$ cat src/rtl/traffic_ctrl_param.sv
// Density-driven N-road traffic light controller with emergency preemption.
// Define PED_CROSS_EN to add the pedestrian WALK phase (ped_req / ped_walk).

module traffic_ctrl_param_road #(
  parameter int NUM_LANES = 3,
  parameter int CW        = 2
) (
  input  logic [NUM_LANES-1:0] sense,
  output logic [CW-1:0]        density
);
  always_comb begin
    density = '0;
    for (int l = 0; l < NUM_LANES; l++) density = density + CW'(sense[l]);
  end
endmodule

module traffic_ctrl_param #(
  parameter int NUM_ROADS     = 4,
  parameter int NUM_LANES     = 3,
  parameter int MIN_GREEN     = 4,
  parameter int GREEN_PER_CAR = 2,
  parameter int MAX_GREEN     = 10,
  parameter int YELLOW_TIME   = 2,
  parameter int ALLRED_TIME   = 1,
  parameter int EMERG_MIN     = 3
`ifdef PED_CROSS_EN
  , parameter int PED_TIME    = 4
`endif
) (
  input  logic                           clock,
  input  logic                           clear,
`ifdef PED_CROSS_EN
  input  logic                           ped_req,
  output logic                           ped_walk,
`endif
  input  logic [NUM_ROADS*NUM_LANES-1:0] lane_sense,
  input  logic [NUM_ROADS-1:0]           emergency,
  output logic [NUM_ROADS*NUM_LANES-1:0] lane_go,
  output logic [NUM_ROADS-1:0]           yellow,
  output logic [$clog2(NUM_ROADS)-1:0]   active_road,
  output logic [2:0]                     state,
  output logic [$clog2(NUM_LANES+1)-1:0] max_density
);
  localparam int RW = $clog2(NUM_ROADS);
  localparam int CW = $clog2(NUM_LANES+1);

  function automatic int imax(input int a, input int b);
    return (a > b) ? a : b;
  endfunction

`ifdef PED_CROSS_EN
  localparam int PED_T = PED_TIME;
`else
  localparam int PED_T = 1;
`endif
  // One timer serves every phase, so size it for the longest one.
  localparam int TMAX = imax(imax(imax(MAX_GREEN, YELLOW_TIME), imax(ALLRED_TIME, EMERG_MIN)), PED_T);
  localparam int TMW  = $clog2(TMAX+1);
  localparam logic [TMW-1:0] Y_LD = TMW'(YELLOW_TIME-1);
  localparam logic [TMW-1:0] A_LD = TMW'(ALLRED_TIME-1);
  localparam logic [TMW-1:0] E_LD = TMW'(EMERG_MIN-1);
  localparam logic [TMW-1:0] W_LD = TMW'(PED_T-1);

  typedef enum logic [2:0] {
    S_IDLE = 3'd0, S_GREEN = 3'd1, S_YELLOW = 3'd2,
    S_ALLRED = 3'd3, S_EMERG = 3'd4, S_WALK = 3'd5
  } st_t;

  st_t                            st;
  logic [TMW-1:0]                 timer;
  logic [NUM_ROADS-1:0][CW-1:0]   dens;
  logic                           any_emerg, exit_now, do_sel;
  logic [RW-1:0]                  em_road, gr_road, ix;
  logic [CW-1:0]                  gr_dens;
  int                             idx;

  assign state = st;

  for (genvar r = 0; r < NUM_ROADS; r++) begin : g_road
    traffic_ctrl_param_road #(.NUM_LANES(NUM_LANES), .CW(CW)) u_road (
      .sense   (lane_sense[r*NUM_LANES +: NUM_LANES]),
      .density (dens[r])
    );
  end

  function automatic logic [NUM_ROADS*NUM_LANES-1:0] lane_mask(input logic [RW-1:0] r);
    logic [NUM_ROADS*NUM_LANES-1:0] m;
    m = '0;
    m[int'(r)*NUM_LANES +: NUM_LANES] = '1;
    return m;
  endfunction

  function automatic logic [NUM_ROADS-1:0] road_bit(input logic [RW-1:0] r);
    logic [NUM_ROADS-1:0] b;
    b = '0;
    b[r] = 1'b1;
    return b;
  endfunction

  function automatic logic [TMW-1:0] green_ld(input logic [CW-1:0] d);
    int t;
    t = MIN_GREEN + int'(d) * GREEN_PER_CAR;
    if (t > MAX_GREEN) t = MAX_GREEN;
    return TMW'(t - 1);
  endfunction

  // Rotating scan from active_road+1; strict '>' keeps the first road found on ties.
  always_comb begin
    any_emerg = |emergency;
    em_road   = '0;
    for (int r = NUM_ROADS-1; r >= 0; r--) if (emergency[r]) em_road = RW'(r);
    gr_road = active_road;
    gr_dens = '0;
    idx     = 0;
    ix      = '0;
    for (int k = 1; k <= NUM_ROADS; k++) begin
      idx = int'(active_road) + k;
      if (idx >= NUM_ROADS) idx = idx - NUM_ROADS;
      ix = RW'(idx);
      if (dens[ix] > gr_dens) begin
        gr_dens = dens[ix];
        gr_road = ix;
      end
    end
  end

  assign exit_now = (timer == '0);
  assign do_sel   = (st == S_IDLE) || (st == S_ALLRED && exit_now);

`ifdef PED_CROSS_EN
  logic ped_pend;
  always_ff @(posedge clock) begin
    if (clear)                                          ped_pend <= 1'b0;
    else if (st == S_WALK && (any_emerg || exit_now))   ped_pend <= 1'b0;
    else                                                ped_pend <= ped_pend | ped_req;
  end
`endif

  always_ff @(posedge clock) begin
    if (clear) begin
      st          <= S_IDLE;
      timer       <= '0;
      lane_go     <= '0;
      yellow      <= '0;
      active_road <= '0;
      max_density <= '0;
`ifdef PED_CROSS_EN
      ped_walk    <= 1'b0;
`endif
    end else if (do_sel) begin
      if (any_emerg) begin
        st          <= S_EMERG;
        timer       <= E_LD;
        active_road <= em_road;
        max_density <= dens[em_road];
        lane_go     <= lane_mask(em_road);
      end
`ifdef PED_CROSS_EN
      else if (st == S_ALLRED && ped_pend) begin
        st       <= S_WALK;
        timer    <= W_LD;
        ped_walk <= 1'b1;
      end
`endif
      else if (gr_dens != '0) begin
        st          <= S_GREEN;
        timer       <= green_ld(gr_dens);
        active_road <= gr_road;
        max_density <= gr_dens;
        lane_go     <= lane_mask(gr_road);
      end else begin
        st    <= S_IDLE;
        timer <= '0;
      end
    end else begin
      case (st)
        S_GREEN: begin
          // Same-road emergency keeps the lights on; any other one truncates green.
          if (emergency[active_road]) begin
            st    <= S_EMERG;
            timer <= E_LD;
          end else if (any_emerg || exit_now) begin
            st      <= S_YELLOW;
            timer   <= Y_LD;
            lane_go <= '0;
            yellow  <= road_bit(active_road);
          end else timer <= timer - TMW'(1);
        end
        S_YELLOW: begin
          if (exit_now) begin
            st     <= S_ALLRED;
            timer  <= A_LD;
            yellow <= '0;
          end else timer <= timer - TMW'(1);
        end
        S_ALLRED: timer <= timer - TMW'(1);
        S_EMERG: begin
          if (!exit_now) timer <= timer - TMW'(1);
          else if (!emergency[active_road]) begin
            st      <= S_YELLOW;
            timer   <= Y_LD;
            lane_go <= '0;
            yellow  <= road_bit(active_road);
          end
        end
`ifdef PED_CROSS_EN
        S_WALK: begin
          if (any_emerg || exit_now) begin
            st       <= S_ALLRED;
            timer    <= A_LD;
            ped_walk <= 1'b0;
          end else timer <= timer - TMW'(1);
        end
`endif
        default: begin
          st      <= S_IDLE;
          timer   <= '0;
          lane_go <= '0;
          yellow  <= '0;
        end
      endcase
    end
  end
endmodule

$ cat config.mk
export PLATFORM = ihp-sg13g2
export DESIGN_NAME = traffic_ctrl_param
export DESIGN_NICKNAME = d
export VERILOG_FILES = /design/src/rtl/traffic_ctrl_param.sv
export SDC_FILE = /design/constraint.sdc
export NUM_CORES = 1
export LEC_CHECK = 0
export BUFFER_PORTS_ARGS = -buffer_cell sg13g2_buf_2
export CAP_MARGIN = 20
export CORE_MARGIN = 24
export CORE_UTILIZATION = 55
export CTS_BUF_LIST = sg13g2_buf_4 sg13g2_buf_8
export DETAILED_ROUTE_END_ITERATION = 12
export PLACE_DENSITY = 0.76
export SYNTH_ARGS = -nofsm -noshare
export SYNTH_HDL_FRONTEND = slang
export SYNTH_HIERARCHICAL = 1
export SYNTH_SLANG_ARGS = --single-unit
$ cat constraint.sdc
create_clock -name clock -period 4.25 [get_ports clock]
set_input_delay 1.275 -clock clock [delete_from_list [all_inputs] [get_ports clock]]
set_output_delay 1.275 -clock clock [all_outputs]
set_load 0.02 [all_outputs]
-- After elaboration in Yosys (flattened, before gate mapping)
Cells that the tools add are included.
- flip-flop bits (word level): 27
- output and inout port bits: 23
- input bits: 18
- bitwise logic cells: 4
- equal/unequal tests: 19
- reductions and logical operators: 14
- add/subtract/negate cells: 21
- shifts and indexed selects: 4
- $lt $le $gt $ge: 16
- multipliers: 2
- mux-type cells: 71
- operators by type and width (operator ; count):
    $mux 12 ; 7
    $mux 4 ; 18
    $neg 4->33 ; 2
    $shift 3x33->12 const A ; 2
    $shiftx 3x33->12 const A ; 2
    $mux 2 ; 25
    $pmux 12 s3 ; 1
    $pmux 4 s4 ; 2
    $and 12x12->12 ; 2
    $mux 3 ; 7
    $bmux 2 s2 ; 5
    $lt 2x3->1 const B ; 6
    $ne 3x3->1 const B ; 5
    $ne 2x2->1 const B ; 6
    $pmux 3 s4 ; 1
    $ge 3x3->1 const B ; 3
    $add 1x1->2 ; 4
    $add 2x1->2 ; 4
    $mul 2x2->4 const B ; 2
    $ne 4x4->1 const B ; 2
    $sub 2x1->2 const B ; 4
    $reduce_and 7->1 ; 1
    $add 2x2->3 const B ; 2
    $eq 3x2->1 const B ; 2
    28 further kinds ; 36

-- Longest topological paths before layout
- depth in word-level cells: 24
- mapped depth: 12
- gate-level depth less buffers: 10

-- By module
The synthesis kept the hierarchy.
- modules (own cells, without submodules) (module ; times used ; sequential area each (um2) ; area an instance (um2) ; cells an instance):
    traffic_ctrl_param ; 1 ; 930.8 ; 3640.9 ; 268
    traffic_ctrl_param_road ; 4 ; 0.0 ; 52.6 ; 5

-- Least setup slack after synthesis
No wires, ideal clock.
- kind: input-to-reg
- start point: in lane_sense[8]
- end point: reg lane_go[10]
- setup slack: 1.535 ns
- required time: 4.125 ns
- stages: 10
- arrival time: 2.590 ns
- cell sequence: xnor2_1 > xnor2_1 > mux4_1 > nand2b_1 > a221oi_1 > a21oi_2 > nand2_1 > a221oi_1 > xnor2_1 > o21ai_1
- RTL lines (item ; line ; RTL):
    start: declaration ; 36 ; input logic [NUM_ROADS*NUM_LANES-1:0] lane_sense,
    end signal: assignment ; 156 ; lane_go <= lane_mask(em_road);
    end signal: assignment ; 170 ; lane_go <= lane_mask(gr_road);
    end: declaration ; 38 ; output logic [NUM_ROADS*NUM_LANES-1:0] lane_go,

==> flow_metrics.tcl <==
set metrics [dict create \
    status "completed" \
    whs_ns 0.3040 \
    synth.most_common_cell "nor2_1" \
    grt_pass1_vias 2188 \
    grt_max_degree 9 \
    r2r-start "active_road[0]" \
    hpwl_um 6539 \
    swShare 0.4198 \
    grt_pass1_wl_um 12670 \
    wl_metal3_um 3880 \
    ir_drop_v 0.001789 \
    seqPwrFrac 0.303 \
    core_area_um2 6630 \
    overflow 0 \
    finalSetupViolations 0 \
    max_freq_ghz 0.3340 \
    period_minus_slack_ns 2.994 \
    totalPowerFinal_mw 1.148 \
    cp_cell_sequence "buf_2 -> a21oi_1 -> nor2_1 -> buf_1 -> mux4_1 -> or3_1 -> nand3_1 -> o21ai_1 -> buf_1 -> nor4_1 -> and2_1 -> nor4_1" \
    hold_violations 0 \
    drt_iter0_markers 145 \
    metal4_length_um 435 \
    routedWlPerCell_um 23.30 \
    min_from "max_density[0]" \
    numCtsBuffers 5 \
    clkPwrFrac 0.076 \
    fin_crit_sh 0.7045 \
    dpl.cell_count 340 \
    slew_viol_final 0 \
    finalNetCount 365 \
    cts_hold_buf 0 \
    worst_pin_slew_ns 0.4511 \
    synth.avg_cell_area_um2 13.37 \
    critical-path-max-stage-delay_ns 0.27 \
    drc 0 \
    placed_area_um2 4150 \
    yosysUniqueCellTypes 33 \
    final_util 0.6377 \
    p_per_area_nw_per_um2 271.6 \
    ctsResizeCount 0 \
    cap_violations 0 \
    rrSetupSlack_ns 1.96 \
    reg2reg_depth 12 \
    instances_no_fill 346 \
    place_ws_ns 1.074 \
    postCtsSetupBuffers 0 \
    yosys_warnings 7 \
    fanout_violations 0 \
    netlist_area_um2 3852 \
    yosysTopAreaCell "dfrbpq_1" \
    clock_skew_ns 0.008084 \
    io_pins 41 \
    critPathKind "input port to flip-flop" \
    clock-sinks 19 \
    yosysTopAreaCellShare 0.2417 \
    p_switching_uw 481.9 \
    start_util 0.5810 \
    core.rowCount 21 \
    drt-pass1-iter-count 4 \
    leakage_nw 166.4 \
    ys_seq_area_frac 0.2417 \
    dieWidth_um 131.7 \
    die-area_um2 17340 \
    hp-class "flip-flop to flip-flop" \
    syn_inst 288 \
    vias 2212 \
    grt_setup_unrepaired "no" \
    synth_top_flop_cell "dfrbpq_1" \
    cts_tree "done" \
    start_kind "input port" \
    finalWorstSetupSlack_ns 1.256 \
    via_per_inst 6.393 \
    worstHoldEndpoint "max_density[0]" \
    portBuffers 40 \
    gr-usage-all-layers 0.06230 \
    cts-root-buf "buf_4" \
    design_area_um2 4228 \
    internal_power_uw 666.0 \
    combPwrFrac 0.621 \
    ys_ff_latch 19 \
    crit_slowest_cell "mux4_1" \
    antennaDiodeCount 0 \
    cp_data_arrival_time_ns 3.04 \
    antenna_found_initial 0 \
    crit_path_end_kind "flip-flop" \
    syn_to_final_growth_pct 9.750 \
    insertion_delay_ns 0.19 \
    hold_depth 2 \
    tns_ns 0 \
    htreeDepth 2 \
    wl_metal2_um 3692 \
    cp.required_ns 4.29 \
    taps 0 \
    post_route_cells_drive_above_1_share 0.1387 \
    clkSlewWorstSetupHoldPaths_ns 0.05 \
    worst_slew_margin_rel 0.8201 \
    rr_endpoint "active_road[1]" \
    synth_common_cells "nor2_1, a21oi_1, o21ai_1, nand2_1, dfrbpq_1" \
    routabilityCongestion 0.5153 \
    finalWirelength_um 8063 \
    postRouteAntennaNets 0 \
    crit_fanout 8 \
    synthTopCellsByArea "dfrbpq_1, mux4_1, nor2_1" \
    chipHeight_um 131.7 \
    clock_path_buffers 2 \
]
## area by class of cell
| class | count | area [um^2] |
|---|---|---|
| fill | 373 | 2402 |
| clock buffer | 5 | 72.58 |
| tie | 19 | 137.9 |
| clock inverter | 1 | 5.443 |
| timing repair buffer | 61 | 515.3 |
| inverter | 13 | 72.58 |
| multi-input combinational | 228 | 2493 |
| sequential | 19 | 930.8 |
## logic make-up after synthesis
| group | count (synthesis) | share of synthesized area |
|---|---|---|
| and+or+nand+nor | 123 | 0.2864 |
| muxes | 14 | 0.1022 |
| buffers and inverters | 40 | 0.1093 |
| AOI/OAI and AO/OA | 77 | 0.2057 |
| DFF | 19 | 0.2417 |
| xor gates and xnor gates | 14 | 0.05276 |
| other | 1 | 0.001884 |
## worst max-delay path, delay by kind of cell
kind / cells / cell delay [ns]
compound gates: 2 / 0.25
simple gates: 6 / 0.77
mux: 1 / 0.27
buf+inv: 3 / 0.48
## routing by layer
layer	global-route usage	part of all wire
Metal2	0.1449	0.46
Metal3	0.1081	0.48
Metal4	0	0.054
Metal5	0	0.0068
## cell usage in the layout, fill, tap and decap left out
| cell | count |
|---|---|
| nand4_1 | 4 |
| a22oi_1 | 15 |
| mux2_1 | 7 |
| nand2_1 | 20 |
| a21oi_1 | 24 |
| o21ai_1 | 24 |
| nand3_1 | 7 |
| a221oi_1 | 8 |
| tiehi | 19 |
| nor2_1 | 30 |
| xnor2_1 | 13 |
| a21oi_2 | 1 |
| inv_2 | 1 |
| nor4_1 | 8 |
| or2_1 | 2 |
| nor2b_1 | 16 |
| and4_1 | 1 |
| nor3_1 | 4 |
| buf_2 | 40 |
| a21o_1 | 5 |
| buf_4 | 5 |
| buf_1 | 21 |
| xor2_1 | 1 |
| or3_1 | 6 |
| nor4_2 | 1 |
| or4_1 | 3 |
| dfrbpq_1 | 19 |
| mux4_1 | 7 |
| nand2b_1 | 16 |
| inv_1 | 13 |
| and2_1 | 5 |
## how the worst max path moves through the flow
| stage | start | to | cells after the start |
|---|---|---|---|
| finish | lane_sense[7] | active_road[1] | 12 |
| detailed placement | lane_sense[7] | active_road[1] | 12 |
| CTS | lane_sense[7] | active_road[1] | 12 |
| floorplan | lane_sense[8] | lane_go[10] | 10 |
| global route | lane_sense[4] | active_road[1] | 13 |
| global placement | lane_sense[7] | active_road[1] | 12 |
## power groups by stage
| stage | Clock, mW | Sequential [mW] | Combinational [mW] |
|---|---|---|---|
| after floorplan | 0 | 0.361 | 0.572 |
| after global placement | 0 | 0.350 | 0.700 |
| after detailed placement | 0 | 0.351 | 0.705 |
| after CTS | 0.0895 | 0.348 | 0.708 |
| after global routing | 0.0972 | 0.355 | 0.782 |
| final | 0.0871 | 0.347 | 0.713 |
## state kept, by name, indices dropped and copies added (netlist names)
signal / cells
yellow: 4
max_density: 2
timer: 4
active_road: 2
state: 3
lane_go: 4
Note: power is estimated with default switching activity, not from simulation.
